==> config.mk <==
export PLATFORM = ihp-sg13g2
export DESIGN_NAME = conv_layer_fx
export DESIGN_NICKNAME = d
export VERILOG_FILES = /design/src/rtl/conv_fx_pkg.sv /design/src/rtl/conv_fx_addr_gen.sv /design/src/rtl/conv_layer_fx.sv
export SDC_FILE = /design/constraint.sdc
export NUM_CORES = 2
export LEC_CHECK = 0
export BUFFER_PORTS_ARGS = -buffer_cell sg13g2_buf_4
export CORE_UTILIZATION = 58
export CTS_CLUSTER_DIAMETER = 50
export DETAILED_ROUTE_END_ITERATION = 12
export GPL_ROUTABILITY_DRIVEN = 1
export PLACE_DENSITY = 0.83
export SLEW_MARGIN = 20
export SYNTH_ARGS = -nofsm -noshare
export SYNTH_HDL_FRONTEND = slang
export SYNTH_SLANG_ARGS = --single-unit
==> constraint.sdc <==
create_clock -name clk -period 8 [get_ports clk]
set_clock_uncertainty 0.05 [all_clocks]
set_input_delay 1.6 -clock clk [delete_from_list [all_inputs] [get_ports clk]]
set_output_delay 1.6 -clock clk [all_outputs]
set_load 0.03 [all_outputs]
==> src/rtl/conv_fx_pkg.sv <==
// Shared types and fixed-point helpers for the fixed-point convolution layer.
// Round/saturate work on a 64-bit intermediate so any DATA_W/FRAC_W/ACC_W up to ~60 bits fits.
package conv_fx_pkg;
   localparam int IDX_W = 16;

   typedef enum logic [1:0] {ST_IDLE, ST_MAC, ST_FIN, ST_DONE} state_e;

   function automatic int clog2w(input int n);
      return (n > 1) ? $clog2(n) : 1;
   endfunction

   // Round half up, then drop FRAC_W fractional bits.
   function automatic logic signed [63:0] round_hu(input logic signed [63:0] v, input int frac_w);
      if (frac_w == 0) return v;
      return (v + (64'sd1 <<< (frac_w - 1))) >>> frac_w;
   endfunction

   function automatic logic signed [63:0] sat(input logic signed [63:0] v, input int data_w);
      logic signed [63:0] hi, lo;
      hi = (64'sd1 <<< (data_w - 1)) - 64'sd1;
      lo = -(64'sd1 <<< (data_w - 1));
      if (v > hi) return hi;
      if (v < lo) return lo;
      return v;
   endfunction
endpackage

==> src/rtl/conv_fx_addr_gen.sv <==
// Loop counters (oc, oy, ox, ky, kx) plus padding-aware input coordinates.
module conv_fx_addr_gen
   import conv_fx_pkg::*;
#(
   parameter int NUM_OUTPUTS = 1,
   parameter int IN_DIM      = 5,
   parameter int KERNEL_DIM  = 3,
   parameter int STRIDE      = 1,
   parameter int PAD         = 0,
   parameter int OUT_DIM     = 3
)(
   input  logic                    clk,
   input  logic                    rst_n,
   input  logic                    i_clear,
   input  logic                    i_tap,
   input  logic                    i_pix,
   output logic [IDX_W-1:0]        o_oc,
   output logic [IDX_W-1:0]        o_oy,
   output logic [IDX_W-1:0]        o_ox,
   output logic [IDX_W-1:0]        o_ky,
   output logic [IDX_W-1:0]        o_kx,
   output logic signed [31:0]      o_iy,
   output logic signed [31:0]      o_ix,
   output logic                    o_in_bounds,
   output logic                    o_last_tap,
   output logic                    o_last_pixel
);
   localparam logic [IDX_W-1:0] ONE   = IDX_W'(1);
   localparam logic [IDX_W-1:0] K_MAX = IDX_W'(KERNEL_DIM - 1);
   localparam logic [IDX_W-1:0] O_MAX = IDX_W'(OUT_DIM - 1);
   localparam logic [IDX_W-1:0] C_MAX = IDX_W'(NUM_OUTPUTS - 1);

   logic [IDX_W-1:0] r_oc, r_oy, r_ox, r_ky, r_kx;

   always_ff @(posedge clk or negedge rst_n) begin
      if (!rst_n) begin
         r_oc <= '0; r_oy <= '0; r_ox <= '0; r_ky <= '0; r_kx <= '0;
      end else if (i_clear) begin
         r_oc <= '0; r_oy <= '0; r_ox <= '0; r_ky <= '0; r_kx <= '0;
      end else if (i_tap) begin
         if (r_kx == K_MAX) begin
            r_kx <= '0;
            r_ky <= (r_ky == K_MAX) ? '0 : r_ky + ONE;
         end else begin
            r_kx <= r_kx + ONE;
         end
      end else if (i_pix) begin
         if (r_ox == O_MAX) begin
            r_ox <= '0;
            if (r_oy == O_MAX) begin
               r_oy <= '0;
               r_oc <= (r_oc == C_MAX) ? '0 : r_oc + ONE;
            end else begin
               r_oy <= r_oy + ONE;
            end
         end else begin
            r_ox <= r_ox + ONE;
         end
      end
   end

   assign o_oc = r_oc;
   assign o_oy = r_oy;
   assign o_ox = r_ox;
   assign o_ky = r_ky;
   assign o_kx = r_kx;
   assign o_iy = int'(r_oy) * STRIDE + int'(r_ky) - PAD;
   assign o_ix = int'(r_ox) * STRIDE + int'(r_kx) - PAD;
   assign o_in_bounds  = (o_iy >= 0) && (o_iy < IN_DIM) && (o_ix >= 0) && (o_ix < IN_DIM);
   assign o_last_tap   = (r_ky == K_MAX) && (r_kx == K_MAX);
   assign o_last_pixel = (r_oc == C_MAX) && (r_oy == O_MAX) && (r_ox == O_MAX);
endmodule

==> src/rtl/conv_layer_fx.sv <==
// Fixed-point KxK convolution layer: one output pixel per K*K+1 cycles, all input
// channels reduced in parallel lanes, with stride, zero padding, saturation and ReLU.
module conv_layer_fx
   import conv_fx_pkg::*;
#(
   parameter int NUM_INPUTS  = 1,
   parameter int NUM_OUTPUTS = 1,
   parameter int IN_DIM      = 5,
   parameter int KERNEL_DIM  = 3,
   parameter int STRIDE      = 1,
   parameter int PAD         = 0,
   parameter int DATA_W      = 16,
   parameter int FRAC_W      = 8,
   parameter int ACC_W       = 40,
   parameter int RELU_EN     = 1,
   parameter int OUT_DIM     = (IN_DIM + 2*PAD - KERNEL_DIM) / STRIDE + 1
)(
   input  logic              clk,
   input  logic              rst_n,
   input  logic              i_start,
   output logic              o_busy,
   output logic              o_done,
   input  logic              i_act_we,
   input  logic [IDX_W-1:0]  i_act_ch,
   input  logic [IDX_W-1:0]  i_act_y,
   input  logic [IDX_W-1:0]  i_act_x,
   input  logic [DATA_W-1:0] i_act_wdata,
   input  logic              i_wt_we,
   input  logic [IDX_W-1:0]  i_wt_in,
   input  logic [IDX_W-1:0]  i_wt_out,
   input  logic [IDX_W-1:0]  i_wt_ky,
   input  logic [IDX_W-1:0]  i_wt_kx,
   input  logic [DATA_W-1:0] i_wt_wdata,
   input  logic              i_bias_we,
   input  logic [IDX_W-1:0]  i_bias_idx,
   input  logic [DATA_W-1:0] i_bias_wdata,
   input  logic [IDX_W-1:0]  i_rd_ch,
   input  logic [IDX_W-1:0]  i_rd_y,
   input  logic [IDX_W-1:0]  i_rd_x,
   output logic [DATA_W-1:0] o_rd_data
);
   localparam int ACT_N  = NUM_INPUTS * IN_DIM * IN_DIM;
   localparam int WT_N   = NUM_OUTPUTS * NUM_INPUTS * KERNEL_DIM * KERNEL_DIM;
   localparam int OUT_N  = NUM_OUTPUTS * OUT_DIM * OUT_DIM;
   localparam int ACT_AW = clog2w(ACT_N);
   localparam int WT_AW  = clog2w(WT_N);
   localparam int OUT_AW = clog2w(OUT_N);
   localparam int B_AW   = clog2w(NUM_OUTPUTS);

   state_e r_state, w_next;
   logic   w_load_ok, w_accept, w_tap, w_pix, w_first_tap;
   logic   w_inb, w_last_tap, w_last_pix;
   logic [IDX_W-1:0]   w_oc, w_oy, w_ox, w_ky, w_kx;
   logic signed [31:0] w_iy, w_ix;

   logic signed [DATA_W-1:0]   r_act  [ACT_N];
   logic signed [DATA_W-1:0]   r_wt   [WT_N];
   logic signed [DATA_W-1:0]   r_bias [NUM_OUTPUTS];
   logic signed [DATA_W-1:0]   r_out  [OUT_N];
   logic signed [ACC_W-1:0]    r_acc  [NUM_INPUTS];
   logic signed [2*DATA_W-1:0] w_prod [NUM_INPUTS];
   logic signed [63:0]         w_sum, w_rnd;
   logic signed [DATA_W-1:0]   w_res;

   assign w_load_ok = (r_state == ST_IDLE) || (r_state == ST_DONE);
   assign w_accept  = i_start && w_load_ok;

   always_ff @(posedge clk or negedge rst_n) begin
      if (!rst_n) r_state <= ST_IDLE;
      else        r_state <= w_next;
   end

   always_comb begin
      w_next = r_state;
      case (r_state)
         ST_IDLE, ST_DONE: if (i_start) w_next = ST_MAC;
         ST_MAC:           if (w_last_tap) w_next = ST_FIN;
         ST_FIN:           w_next = w_last_pix ? ST_DONE : ST_MAC;
         default:          w_next = ST_IDLE;
      endcase
   end

   always_comb begin
      o_busy = 1'b0;
      o_done = 1'b0;
      w_tap  = 1'b0;
      w_pix  = 1'b0;
      case (r_state)
         ST_MAC:  begin o_busy = 1'b1; w_tap = 1'b1; end
         ST_FIN:  begin o_busy = 1'b1; w_pix = 1'b1; end
         ST_DONE: o_done = 1'b1;
         default: ;
      endcase
   end

   conv_fx_addr_gen #(
      .NUM_OUTPUTS(NUM_OUTPUTS), .IN_DIM(IN_DIM), .KERNEL_DIM(KERNEL_DIM),
      .STRIDE(STRIDE), .PAD(PAD), .OUT_DIM(OUT_DIM)
   ) u_addr (
      .clk(clk), .rst_n(rst_n), .i_clear(w_accept), .i_tap(w_tap), .i_pix(w_pix),
      .o_oc(w_oc), .o_oy(w_oy), .o_ox(w_ox), .o_ky(w_ky), .o_kx(w_kx),
      .o_iy(w_iy), .o_ix(w_ix), .o_in_bounds(w_inb),
      .o_last_tap(w_last_tap), .o_last_pixel(w_last_pix)
   );

   // Loads are only honoured while idle/done, so a start in the same cycle sees them.
   always_ff @(posedge clk) begin
      if (w_load_ok && i_act_we && i_act_ch < IDX_W'(NUM_INPUTS) &&
          i_act_y < IDX_W'(IN_DIM) && i_act_x < IDX_W'(IN_DIM))
         r_act[ACT_AW'((int'(i_act_ch)*IN_DIM + int'(i_act_y))*IN_DIM + int'(i_act_x))] <= i_act_wdata;
      if (w_load_ok && i_wt_we && i_wt_out < IDX_W'(NUM_OUTPUTS) && i_wt_in < IDX_W'(NUM_INPUTS) &&
          i_wt_ky < IDX_W'(KERNEL_DIM) && i_wt_kx < IDX_W'(KERNEL_DIM))
         r_wt[WT_AW'(((int'(i_wt_out)*NUM_INPUTS + int'(i_wt_in))*KERNEL_DIM + int'(i_wt_ky))*KERNEL_DIM
                     + int'(i_wt_kx))] <= i_wt_wdata;
      if (w_load_ok && i_bias_we && i_bias_idx < IDX_W'(NUM_OUTPUTS))
         r_bias[B_AW'(i_bias_idx)] <= i_bias_wdata;
      if (w_pix)
         r_out[OUT_AW'((int'(w_oc)*OUT_DIM + int'(w_oy))*OUT_DIM + int'(w_ox))] <= w_res;
   end

   for (genvar g = 0; g < NUM_INPUTS; g++) begin : g_lane
      logic signed [DATA_W-1:0] w_a, w_w;
      assign w_a = w_inb ? r_act[ACT_AW'((g*IN_DIM + w_iy)*IN_DIM + w_ix)] : '0;
      assign w_w = r_wt[WT_AW'(((int'(w_oc)*NUM_INPUTS + g)*KERNEL_DIM + int'(w_ky))*KERNEL_DIM
                               + int'(w_kx))];
      assign w_prod[g] = w_a * w_w;
   end

   assign w_first_tap = (w_ky == '0) && (w_kx == '0);

   always_ff @(posedge clk or negedge rst_n) begin
      if (!rst_n) begin
         for (int i = 0; i < NUM_INPUTS; i++) r_acc[i] <= '0;
      end else if (w_tap) begin
         for (int i = 0; i < NUM_INPUTS; i++)
            r_acc[i] <= (w_first_tap ? '0 : r_acc[i]) + ACC_W'(w_prod[i]);
      end
   end

   always_comb begin
      w_sum = 64'(r_bias[B_AW'(w_oc)]) <<< FRAC_W;
      for (int i = 0; i < NUM_INPUTS; i++) w_sum = w_sum + 64'(r_acc[i]);
      w_rnd = sat(round_hu(w_sum, FRAC_W), DATA_W);
      if (RELU_EN != 0 && w_rnd < 0) w_rnd = '0;
      w_res = DATA_W'(w_rnd);
   end

   always_comb begin
      o_rd_data = '0;
      if (i_rd_ch < IDX_W'(NUM_OUTPUTS) && i_rd_y < IDX_W'(OUT_DIM) && i_rd_x < IDX_W'(OUT_DIM))
         o_rd_data = r_out[OUT_AW'((int'(i_rd_ch)*OUT_DIM + int'(i_rd_y))*OUT_DIM + int'(i_rd_x))];
   end
endmodule

==> ihp-sg13g2_excerpts/config.mk <==
# Some lines of ihp-sg13g2/config.mk
# The design's config.mk overrides what is set with ?=.
export DONT_USE_CELLS += \
sg13g2_lgcp_1 \
sg13g2_sighold \
sg13g2_slgcp_1 \
sg13g2_dfrbp_2
export CORE_MARGIN ?= 17.5
export PLACE_DENSITY ?= 0.65
export MIN_ROUTING_LAYER    ?= Metal2
export MAX_ROUTING_LAYER    ?= Metal5
==> ihp-sg13g2_excerpts/tech.lef <==
# Some lines of ihp-sg13g2/lef/sg13g2_tech.lef
LAYER Metal1
  TYPE ROUTING ;
  DIRECTION HORIZONTAL ;
  PITCH 0.42 ;
  WIDTH 0.16 ;
END Metal1
LAYER Metal2
  TYPE ROUTING ;
  DIRECTION VERTICAL ;
  PITCH 0.48 ;
  WIDTH 0.20 ;
END Metal2
LAYER Metal3
  TYPE ROUTING ;
  DIRECTION HORIZONTAL ;
  PITCH 0.42 ;
  WIDTH 0.20 ;
END Metal3
LAYER Metal4
  TYPE ROUTING ;
  DIRECTION VERTICAL ;
  PITCH 0.48 ;
  WIDTH 0.20 ;
END Metal4
LAYER Metal5
  TYPE ROUTING ;
  DIRECTION HORIZONTAL ;
  PITCH 0.42 ;
  WIDTH 0.20 ;
END Metal5
# Some lines of ihp-sg13g2/lef/sg13g2_stdcell.lef
SITE CoreSite
  CLASS CORE ;
  SIZE 0.48 BY 3.78 ;
END CoreSite
==> ihp-sg13g2_excerpts/setRC.tcl <==
# Some lines of ihp-sg13g2/setRC.tcl
# Resistance in kohm and capacitance in pF, per um of wire. Final timing uses extracted values instead.
set_layer_rc -layer Metal2 -resistance 2.53519E-03 -capacitance 1.69121E-04
set_layer_rc -layer Metal3 -resistance 1.54329E-03 -capacitance 1.82832E-04
set_layer_rc -layer Metal4 -resistance 6.31424E-04 -capacitance 1.66454E-04
set_layer_rc -layer Metal5 -resistance 6.84051E-04 -capacitance 8.57431E-05
set_wire_rc -signal -resistance 2.07259E-03 -capacitance 1.73072E-04
set_wire_rc -clock -resistance 2.48603E-03 -capacitance 1.44812E-04
==> ihp-sg13g2_excerpts/cells.lib <==
/* Parts of the Liberty data used for synthesis and timing (excerpt, values as in the source). It
   holds, for a selection of cell families, the type with the most instances after synthesis. Some
   cells of the worst setup path after synthesis are included. Delay tables are given for some arcs
   of that path, cut to the rows and columns near its slews and loads. Of an arc's conditions, only
   those that set its delay on the path are kept. Other cells, attributes and tables are omitted. */
/* ihp-sg13g2/lib/sg13g2_stdcell_typ_1p20V_25C.lib */
library (sg13g2_stdcell_typ_1p20V_25C) {
  delay_model : table_lookup;
  capacitive_load_unit (1,pf);
  leakage_power_unit : "1pW";
  time_unit : "1ns";
  voltage_unit : "1V";
  nom_temperature : 25;
  nom_voltage : 1.2;
  operating_conditions (sg13g2_stdcell_typ_1p20V_25C) {
    process : 1;
    temperature : 25;
    voltage : 1.2;
  }
  lu_table_template (TIMING_DELAY_7x7ds1) {
    variable_1 : input_net_transition;
    variable_2 : total_output_net_capacitance;
  }
  cell (sg13g2_a21o_2) {
    area : 14.5152;
    pin (X) {
      direction : "output";
      function : "((A1*A2)+B1)";
      max_capacitance : 0.6;
      timing () {
        related_pin : "A2";
        timing_sense : positive_unate;
        timing_type : combinational;
        when : "!B1";
        cell_rise (TIMING_DELAY_7x7ds1) {
          index_1 ("0.0186, 0.0966");
          index_2 ("0.001, 0.0468");
          values ( \
            "0.0900747, 0.167416", \
            "0.124156, 0.202096" \
          );
        }
      }
    }
    pin (A1) {
      direction : "input";
      capacitance : 0.00289873;
    }
    pin (A2) {
      direction : "input";
      capacitance : 0.00289238;
    }
    pin (B1) {
      direction : "input";
      capacitance : 0.00274853;
    }
  }
  cell (sg13g2_buf_16) {
    area : 45.36;
    pin (X) {
      direction : "output";
      function : "A";
      max_capacitance : 4.8;
      timing () {
        related_pin : "A";
        timing_sense : positive_unate;
        timing_type : combinational;
        cell_rise (TIMING_DELAY_7x7ds1) {
          index_1 ("0.0186, 0.0966");
          index_2 ("0.001, 0.3744, 0.624");
          values ( \
            "0.0559696, 0.129942, 0.174003", \
            "0.09361, 0.168776, 0.212744" \
          );
        }
      }
    }
    pin (A) {
      direction : "input";
      capacitance : 0.0170499;
    }
  }
  cell (sg13g2_dfrbpq_1) {
    area : 48.9888;
    cell_leakage_power : 510.516;
    pin (Q) {
      direction : "output";
      function : "IQ";
      max_capacitance : 0.3;
      timing () {
        related_pin : "CLK";
        timing_sense : non_unate;
        timing_type : rising_edge;
        cell_rise (TIMING_DELAY_7x7ds1) {
          index_1 ("0.0186, 0.0966");
          index_2 ("0.001, 0.0234");
          values ( \
            "0.156312, 0.221556", \
            "0.193883, 0.259702" \
          );
        }
      }
    }
    pin (CLK) {
      direction : "input";
      capacitance : 0.00276968;
    }
    pin (D) {
      direction : "input";
      capacitance : 0.00141962;
    }
    pin (RESET_B) {
      direction : "input";
      capacitance : 0.00508666;
    }
    ff (IQ,IQN) {
      clear : "RESET_B'";
      clocked_on : "CLK";
      next_state : "D";
    }
  }
  cell (sg13g2_mux2_1) {
    area : 18.144;
    cell_leakage_power : 246.339;
    pin (X) {
      direction : "output";
      function : "(!S*A0)+(S*A1)";
      max_capacitance : 0.3;
    }
    pin (A0) {
      direction : "input";
      capacitance : 0.00278055;
    }
    pin (A1) {
      direction : "input";
      capacitance : 0.00288461;
    }
    pin (S) {
      direction : "input";
      capacitance : 0.00505031;
    }
  }
  cell (sg13g2_mux2_2) {
    area : 19.9584;
    pin (X) {
      direction : "output";
      function : "(!S*A0)+(S*A1)";
      max_capacitance : 0.6;
      timing () {
        related_pin : "A0";
        timing_sense : positive_unate;
        timing_type : combinational;
        cell_rise (TIMING_DELAY_7x7ds1) {
          index_1 ("0.0966, 0.174, 0.3294");
          index_2 ("0.001, 0.0468, 0.078");
          values ( \
            "0.127689, 0.205887, 0.250026", \
            "0.155061, 0.234901, 0.279026", \
            "0.194989, 0.278658, 0.32297" \
          );
        }
      }
    }
    pin (A0) {
      direction : "input";
      capacitance : 0.00277208;
    }
    pin (A1) {
      direction : "input";
      capacitance : 0.00287527;
    }
    pin (S) {
      direction : "input";
      capacitance : 0.00504218;
    }
  }
  cell (sg13g2_nand2_1) {
    area : 7.2576;
    cell_leakage_power : 81.2456;
    pin (Y) {
      direction : "output";
      function : "!(A*B)";
      max_capacitance : 0.3;
    }
    pin (A) {
      direction : "input";
      capacitance : 0.00288593;
    }
    pin (B) {
      direction : "input";
      capacitance : 0.00297812;
    }
  }
  cell (sg13g2_o21ai_1) {
    area : 9.072;
    pin (Y) {
      direction : "output";
      function : "!((A1+A2)*B1)";
      max_capacitance : 0.3;
      timing () {
        related_pin : "A2";
        timing_sense : negative_unate;
        timing_type : combinational;
        cell_rise (TIMING_DELAY_7x7ds1) {
          index_1 ("0.0186, 0.0966");
          index_2 ("0.001, 0.0234, 0.039");
          values ( \
            "0.0584838, 0.216364, 0.323736", \
            "0.0878974, 0.251992, 0.359716" \
          );
        }
      }
    }
    pin (A1) {
      direction : "input";
      capacitance : 0.00337155;
    }
    pin (A2) {
      direction : "input";
      capacitance : 0.0033406;
    }
    pin (B1) {
      direction : "input";
      capacitance : 0.00320963;
    }
  }
  cell (sg13g2_xnor2_1) {
    area : 14.5152;
    pin (Y) {
      direction : "output";
      function : "!(A^B)";
      max_capacitance : 0.3;
      timing () {
        related_pin : "A";
        timing_sense : non_unate;
        timing_type : combinational;
        cell_rise (TIMING_DELAY_7x7ds1) {
          index_1 ("0.0966, 0.174");
          index_2 ("0.001, 0.0234, 0.039");
          values ( \
            "0.0819378, 0.218583, 0.308879", \
            "0.0990472, 0.246367, 0.337443" \
          );
        }
      }
    }
    pin (A) {
      direction : "input";
      capacitance : 0.00562179;
    }
    pin (B) {
      direction : "input";
      capacitance : 0.00508831;
    }
  }
}
Word level (Yosys, flattened, before mapping). Memory sizes are Yosys's and may differ from the RTL's. Cells that the tools add are included. W data, S select, Z words.

Order comparisons: 18. Mux-type cells: 49. $add $sub $neg: 22. Equal/unequal tests: 10. Multipliers: 11. Reduce and logical (&&, ||, !) cells: 38.

Operator list (number): $mux W16 (25); $mux W64 (4); $add A16 B1 Y16 const B (5); $lt A16 B1 Y1 const B (5); $eq A16 B2 Y1 const B (4); $lt A16 B2 Y1 const B (4); $lt A64 B1 Y1 const B (1); $add A16 B16 Y17 (3); $logic_not A16 Y1 (3); $add A41 B9 Y42 const B (1); $add A24 B40 Y41 (1); $add A19 B16 Y20 (2); $add A40 B40 Y40 (1); $mux W40 (1); $add A18 B16 Y19 (2); $mul A19 B2 Y4 const B (2); $mul A16 B2 Y18 const B (2); $gt A34 B16 Y1 const B (1); $lt A34 B16 Y1 const B (1); $add A32 B17 Y32 (1); $ge A32 B1 Y1 const B (1); $lt A16 B3 Y1 const B (2); $lt A32 B4 Y1 const B (1); $mul A16 B16 Y32 (1); 25 further kinds (74).

Output and inout port bits: 18. Input port bits: 230. RAM bits: 704. Memories: 4. Register bits after elaboration: 122.

Memories: r_act (depth 25, width 16, read ports 1, clocked after Yosys merged registers in 0, write ports 1, line conv_layer_fx.sv:56) `logic signed [DATA_W-1:0] r_act [ACT_N];`; r_out (depth 9, width 16, read ports 1, clocked after Yosys merged registers in 0, write ports 1, line conv_layer_fx.sv:59) `logic signed [DATA_W-1:0] r_out [OUT_N];`; r_wt (depth 9, width 16, read ports 1, clocked after Yosys merged registers in 0, write ports 1, line conv_layer_fx.sv:57) `logic signed [DATA_W-1:0] r_wt [WT_N];`; r_bias (depth 1, width 16, read ports 1, clocked after Yosys merged registers in 0, write ports 1, line conv_layer_fx.sv:58) `logic signed [DATA_W-1:0] r_bias [NUM_OUTPUTS];`.

Logic depth before layout (Yosys ltp). An unclocked memory read counts as a cell.

Word-level depth: 10. Gate-level depth with buffers: 71.

Cells and area by module. A second synthesis with hierarchy kept.

Cell total of the unflattened synthesis: 7107. Area total of the unflattened synthesis: 114049.0 sq um.

By module, submodules not included: conv_layer_fx (instances 1, area an instance 103061.1 sq um, cells an instance 6335); conv_fx_addr_gen (instances 1, area an instance 10987.9 sq um, cells an instance 772).

Least setup slack after synthesis. Ideal clock, no wire load.

Path kind: reg2reg. Start: reg u_addr.r_oy[0] (netlist: u_addr.o_oy[0]). End: reg r_acc[36] (netlist name). Library setup time: 128 ps. Period minus slack after synthesis: 7460 ps. Stages on the path, launching flop included: 65. Path slack: 540 ps. Data arrival time: 7282 ps. Cell sequence: dfrbpq_1 -> buf_16 -> nand2_2 -> buf_4 -> o21ai_1 -> buf_8 -> a21oi_2 -> or3_1 -> and3_1 -> buf_2 -> nor4_2 -> xnor2_1 -> xor2_1 -> buf_8 -> buf_16 -> mux4_1 -> buf_2 -> nor2_1 -> (+29 left out) -> a21o_2 -> and2_1 -> buf_4 -> o21ai_1 -> a21oi_1 -> o21ai_1 -> a22oi_1 -> buf_4 -> a21o_2 -> a221oi_1 -> buf_4 -> or2_2 -> buf_4 -> or2_2 -> nor4_2 -> mux2_2 -> mux2_1 -> a22oi_1.

Cells in the longest elaborated chain, start to end: 8. Elaborated cells between the ends (all ways): 12. Classes of those cells: add/sub: 3; mul: 2; order compare: 2; mux: 1; reduce/logical: 3; memory: 1.

RTL lines: from (decl) (line conv_fx_addr_gen.sv:33) `logic [IDX_W-1:0] r_oc, r_oy, r_ox, r_ky, r_kx;`; from (signal assigned) (line conv_fx_addr_gen.sv:54) `r_oy <= r_oy + ONE;`; $add A16 B16 Y17 * (line conv_fx_addr_gen.sv:67) `assign o_iy = int'(r_oy) * STRIDE + int'(r_ky) - PAD;`; branches (longest 4 deep; another with $mul A17 B3 Y5); $mux W16 * (line conv_layer_fx.sv:123) `assign w_a = w_inb ? r_act[ACT_AW'((g*IN_DIM + w_iy)*IN_DIM + w_ix)] : '0;`; $mul A16 B16 Y32 * (line conv_layer_fx.sv:126) `assign w_prod[g] = w_a * w_w;`; $add A40 B40 Y40 * (line conv_layer_fx.sv:136) `r_acc[i] <= (w_first_tap ? '0 : r_acc[i]) + ACC_W'(w_prod[i]);`; to (signal, indexed assignment) (line conv_layer_fx.sv:136); to (decl) (line conv_layer_fx.sv:60) `logic signed [ACC_W-1:0] r_acc [NUM_INPUTS];`.

Mark *: on every way between the ends. A chain may end at the register's enable or synchronous reset.

Final worst setup path.
Start: reg u_addr.r_oy[1] (netlist: u_addr.o_oy[1]). End: reg r_acc[8] (netlist name).

Same word-level chain as after synthesis.

Use of the excerpt's cells after synthesis.
Instances and area: mux2_1 (number 834, area 15132.1 sq um); dfrbpq_1 (number 817, area 40023.8 sq um); nand2_1 (number 736, area 5341.6 sq um); xnor2_1 (number 574, area 8331.7 sq um); o21ai_1 (number 545, area 4944.2 sq um); buf_16 (number 5, area 226.8 sq um); mux2_2 (number 2, area 39.9 sq um); a21o_2 (number 2, area 29.0 sq um); other types (36) (number 4286, area 46517.9 sq um); total (number 7801, area 120587.1 sq um).

Cell delays on the worst setup path before layout. Ideal clock, no wire load.

Path kind: reg2reg. Launch clock arrival: 0.0000 ns.

Arcs: dfrbpq_1 (timing arc CLK->Q, edges rise->rise, slew at the input 0.0000 ns, output load 0.0173 pF, cell delay 0.1948 ns); buf_16 (timing arc A->X, edges rise->rise, slew at the input 0.0798 ns, output load 0.0258 pF, cell delay 0.0905 ns); nand2_2 (timing arc B->Y, edges rise->fall, slew at the input 0.0233 ns, output load 0.0036 pF, cell delay 0.0406 ns); buf_4 (timing arc A->X, edges fall->fall, slew at the input 0.0250 ns, output load 0.0236 pF, cell delay 0.0812 ns); o21ai_1 (timing arc A2->Y, edges fall->rise, slew at the input 0.0330 ns, output load 0.0087 pF, cell delay 0.1186 ns); buf_8 (timing arc A->X, edges rise->rise, slew at the input 0.1226 ns, output load 0.0261 pF, cell delay 0.1120 ns); a21oi_2 (timing arc A1->Y, edges rise->fall, slew at the input 0.0312 ns, output load 0.0058 pF, cell delay 0.0510 ns); or3_1 (timing arc B->X, edges fall->fall, slew at the input 0.0432 ns, output load 0.0055 pF, cell delay 0.1520 ns); and3_1 (timing arc C->X, edges fall->fall, slew at the input 0.0417 ns, output load 0.0026 pF, cell delay 0.0847 ns); buf_2 (timing arc A->X, edges fall->fall, slew at the input 0.0220 ns, output load 0.0117 pF, cell delay 0.0770 ns); nor4_2 (timing arc A->Y, edges fall->rise, slew at the input 0.0313 ns, output load 0.0056 pF, cell delay 0.1433 ns); xnor2_1 (timing arc A->Y, edges rise->rise, slew at the input 0.1126 ns, output load 0.0103 pF, cell delay 0.1433 ns); (+41 left out); a22oi_1 (timing arc A2->Y, edges fall->rise, slew at the input 0.0579 ns, output load 0.0039 pF, cell delay 0.0935 ns); buf_4 (timing arc A->X, edges rise->rise, slew at the input 0.0755 ns, output load 0.0118 pF, cell delay 0.1102 ns); a21o_2 (timing arc A2->X, edges rise->rise, slew at the input 0.0317 ns, output load 0.0061 pF, cell delay 0.1044 ns); a221oi_1 (timing arc B1->Y, edges rise->fall, slew at the input 0.0322 ns, output load 0.0036 pF, cell delay 0.0622 ns); buf_4 (timing arc A->X, edges fall->fall, slew at the input 0.0721 ns, output load 0.0104 pF, cell delay 0.0947 ns); or2_2 (timing arc B->X, edges fall->fall, slew at the input 0.0250 ns, output load 0.0036 pF, cell delay 0.1214 ns); buf_4 (timing arc A->X, edges fall->fall, slew at the input 0.0340 ns, output load 0.0077 pF, cell delay 0.0745 ns); or2_2 (timing arc A->X, edges fall->fall, slew at the input 0.0218 ns, output load 0.0083 pF, cell delay 0.1343 ns); nor4_2 (timing arc D->Y, edges fall->rise, slew at the input 0.0411 ns, output load 0.0059 pF, cell delay 0.0988 ns); mux2_2 (timing arc A0->X, edges rise->rise, slew at the input 0.1126 ns, output load 0.0086 pF, cell delay 0.1464 ns); mux2_1 (timing arc S->X, edges rise->fall, slew at the input 0.0399 ns, output load 0.0030 pF, cell delay 0.1538 ns); a22oi_1 (timing arc A2->Y, edges fall->rise, slew at the input 0.0357 ns, output load 0.0014 pF, cell delay 0.0704 ns).

Data arrival time: 7.2824 ns. Data required time: 7.8223 ns. Path slack: 0.5399 ns.

==> impl.org <==
** Floorplanning
- Die height :: slightly below 500 um
- Pin placement for this block handled approximately 250 I/O pins.
- Die Width :: 491 um
- Effective utilization at floorplan :: 0.584
- Area of the die :: 241000 um2
- Total number of tap cells :: 0
- The floorplan has 120 rows.
- The region available for standard cell placement spans 207000 um2.

** Route
- Wire length the detailed router placed on Metal2 :: 151 mm
- The final route contains about 66k vias.
- Routed length on Metal3 :: around 120 mm
- Final routed wirelength across all metal layers :: approximately 300 mm
- For this run, design rule violations remaining after detail routing come to 0.
- ANT nets after route :: 0
- In the routed layout, each cell is associated on average with a via count of 7.04.
- DR WL Metal4 :: 39.2 mm
- After detailed routing, the average wire length per cell comes to approximately 33 um.
- The first routing iteration left 6655 violations.
- The first detailed-routing pass took 6 iterations.

** STA
- Setup repair after global routing could not meet its margin everywhere.
- Final Setup Violations :: 14
- Number of pins exceeding their max-slew limit in the final report :: 0
- In the finished design, the share of the clock period the worst path needs comes to 1.10.
- Maximum clock frequency :: between 0.1 and 0.15 GHz
- Post-route setup slack :: -0.819 ns
- Final count of hold timing violations :: 0
- Normalized max-slew margin :: 0.632
- Number of max-fanout violations in the final report :: 1
- Crit path time final :: 8.82 ns
- At the pin with the least slew margin, the transition time is a little over 0.9 ns.

** Cells and area
- After the flow finishes, the layout carries non-filler instances totaling 9341.
- After filler insertion, the fill cell instance count of the layout stands at 8897.
- Net count of the finished layout :: 9515
- Multi-input logic area :: 69700 um2
- Fraction of layout instances using a drive strength above 1 :: 0.104
- FF/Latch Area :: 40000 um2
- From synthesis to final layout, the design area changed by 16.3%.
- Core Util, Final :: 0.679
- After routing the design area is around 140000 um2.
- The number of antenna diodes in the final layout is 0.

** Setup path
- The slowest stage of the critical path belongs to the cell dfrbpq_2.
- The setup path with the least slack is of type reg2reg.
- Type of origin of the critical path :: flop
- For this run, the slowest stage of the critical path takes 0.25 ns.
- The most numerous cell type found on the critical path is buf_1.
- Endpoint arrival time on the critical path :: 9.08 ns
- Type of element capturing the critical path :: flop
- Along the worst path, the maximum fanout reaches 8.
- Data required time of the critical path :: 8.26 ns

** Clocking
- After clock tree synthesis, the clock-pin slew on the worst setup and hold paths is 0.03 ns.
- The number of clock buffers added by TritonCTS is 171.
- CTS tree :: built
- Clock tree synthesis selected as its root buffer the cell buf_16.
- Clock Sink Count :: 817
- The clock tree synthesis step divided the H-tree into 5 levels.
- The clock passes through at most 4 buffers.
- Clk Latency, worst-skew pair :: about 0.44 ns

** GRT
- The number of antenna violations at the first check in global routing was 0.
- GRT Total Usage :: 0.150
- The number of global-route vias before repair came to 59.5k.
- Largest net degree at the start of global routing :: 17
- Global routing finished with a remaining overflow of 0.
- Global-route wire length before repair :: 437 mm

** Place
- The number of placed instances, taps included, is 8638.
- Final weighted congestion in routability-driven placement :: 0.616
- Placed instance area :: 126000 um2
- The count of buffers added on input and output ports is 246.
- Before CTS, the worst setup slack after placement is -0.418 ns.
- After legalization and detailed placement, the total HPWL measured 212 mm.

** Synthesis
- Sequential area share after synthesis :: 0.332
- Mapped cell area :: around 120000 um2
- Yosys warning total :: 1
- After synthesis, the netlist uses 44 different library cells.
- Top_reg_cell synth :: dfrbpq_1
- The average instance in the mapped netlist occupies between 15 and 20 um2.
- #FFs+latches synth :: 817
- After technology mapping, the gate count stands at roughly 7.8k.

** Status
- The run finished, with violations left.
- Violations in the final reports :: max-fanout violations, negative setup slack

** Job
- Maxcap violations :: 0

** Power
- For this design the static power due to leakage is 5250 nW.
- Final total power :: 20.0 mW
- The worst-case IR drop observed on VDD is about 0.006 V.
- Power density normalized to cell area :: 143 nW/um2

** Hold path
- The tightest min-delay check is of the reg2reg type.
[report_power, final]
group,internal [mW],total (mW),switching [mW]
clock network,3.49,5.07,1.58
logic,4.84,9.17,4.32
registers,5.66,5.76,0.0992
[routing by layer]
layer / vias to the layer above / share of wire / GRT usage
Metal1: 29827 / - / -
Metal2: 30631 / 0.49 / 0.389
Metal3: 5085 / 0.37 / 0.207
Metal4: 247 / 0.13 / 0.0219
Metal5: - / 0.0063 / 0.00228
[synthesized netlist by cell type, types with 6 or more instances]
library cell | instances | area, um2
buf_1 | 660 | 4790
a21oi_2 | 15 | 218
a21oi_1 | 424 | 3850
and3_1 | 50 | 635
buf_4 | 110 | 1600
nand4_1 | 119 | 1300
o21ai_1 | 545 | 4940
mux2_1 | 834 | 15100
nor3_2 | 10 | 163
nand3b_1 | 10 | 127
nand2b_1 | 102 | 925
nor3_1 | 122 | 1110
buf_8 | 84 | 1980
and2_1 | 198 | 1800
or2_1 | 79 | 717
xnor2_1 | 574 | 8330
nor4_1 | 92 | 1000
mux4_1 | 174 | 6630
and4_1 | 29 | 421
nand3_1 | 237 | 2150
xor2_1 | 211 | 3060
or4_1 | 14 | 203
a21o_1 | 141 | 1790
nor2b_1 | 89 | 807
buf_2 | 188 | 1710
nor2_1 | 592 | 4300
nor4_2 | 6 | 131
a221oi_1 | 115 | 1670
inv_1 | 205 | 1120
or3_1 | 43 | 546
nor2_2 | 9 | 98.0
dfrbpq_1 | 817 | 40000
nand2_2 | 9 | 98.0
a22oi_1 | 137 | 1490
nand2_1 | 736 | 5340
[per-stage QoR]
step                setup TNS (ns)  hold slack, ns
CTS                              0           0.247
finish                       -6.28           0.247
global route                -12.39           0.263
floorplan                        0           0.220
detailed placement           -3.11           0.240
global placement             -1.13           0.235
[state kept, by name, indices dropped and copies added (netlist names)]
register / cells
r_act: 400
r_wt: 144
r_out: 135
r_acc: 40
r_bias: 16
u_addr.o_kx: 16
u_addr.o_ky: 16
u_addr.o_oc: 16
u_addr.o_ox: 16
u_addr.o_oy: 16
r_state: 2
[worst max-delay path: cells and delay by family (launching register included)]
kind,cells,cell delay (ns)
buffers and inverters,58,4.97
xor gates and xnor gates,7,1.07
AOI/OAI and AO/OA,8,0.91
and+or+nand+nor,8,0.88
muxes,3,0.55
DFF,1,0.25
[logic make-up after synthesis]
kind of cell,share of synthesized area
AND/OR/NAND/NOR,0.182
other,0.000120
AO/OA/AOI/OAI,0.116
multiplexers,0.181
buffers and inverters,0.0952
flip-flops,0.332
XOR/XNOR,0.0945
[timing repair]
item,in CTS,in global routing
pin swaps,57,300
gates resized for setup,39,314
setup buffers,133,350
hold buffers,0,0
setup endpoints to repair,11,55
gates cloned,0,0
[cell type report]
type,instances,area share
clock buffer,197,0.0617
clock inverter,32,0.00175
inverter,212,0.00844
multi-input combinational,5723,0.497
sequential,817,0.285
tie,696,0.0360
timing repair buffer,1664,0.110
[path summary, 6_finish.rpt]
path	slack (ns)	from	endpoint	cells after the start
max in group asynchronous	5.12	rst_n	u_addr.o_oy[5]	6
min in group asynchronous	1.33	rst_n	r_acc[39]	1
min	0.25	r_acc[1]	r_acc[1]	2
min reg2reg	0.25	r_acc[1]	r_acc[1]	2
max	-0.82	u_addr.o_oy[1]	r_acc[8]	84
max reg2reg	-0.82	u_addr.o_oy[1]	r_acc[8]	84
[placed cells by master, fill, tap and decap left out, drive strengths merged, types with 29 or more instances in the layout]
cell type | synthesis | final
nor4 | 98 | 98
a21o | 143 | 143
buf | 1047 | 1861
tiehi | 1 | 695
nor2 | 601 | 601
xor2 | 211 | 211
and3 | 51 | 51
a21oi | 439 | 439
nor3 | 132 | 132
xnor2 | 574 | 574
mux2 | 836 | 836
or2 | 81 | 81
and4 | 29 | 29
o21ai | 545 | 545
nand2b | 102 | 102
nor2b | 89 | 89
a22oi | 137 | 137
and2 | 198 | 198
dfrbpq | 817 | 817
a221oi | 115 | 115
nand3 | 237 | 237
or3 | 43 | 43
nand4 | 119 | 119
nand2 | 745 | 745
inv | 212 | 244
mux4 | 174 | 174
Note: power is estimated with default switching activity, not from simulation.
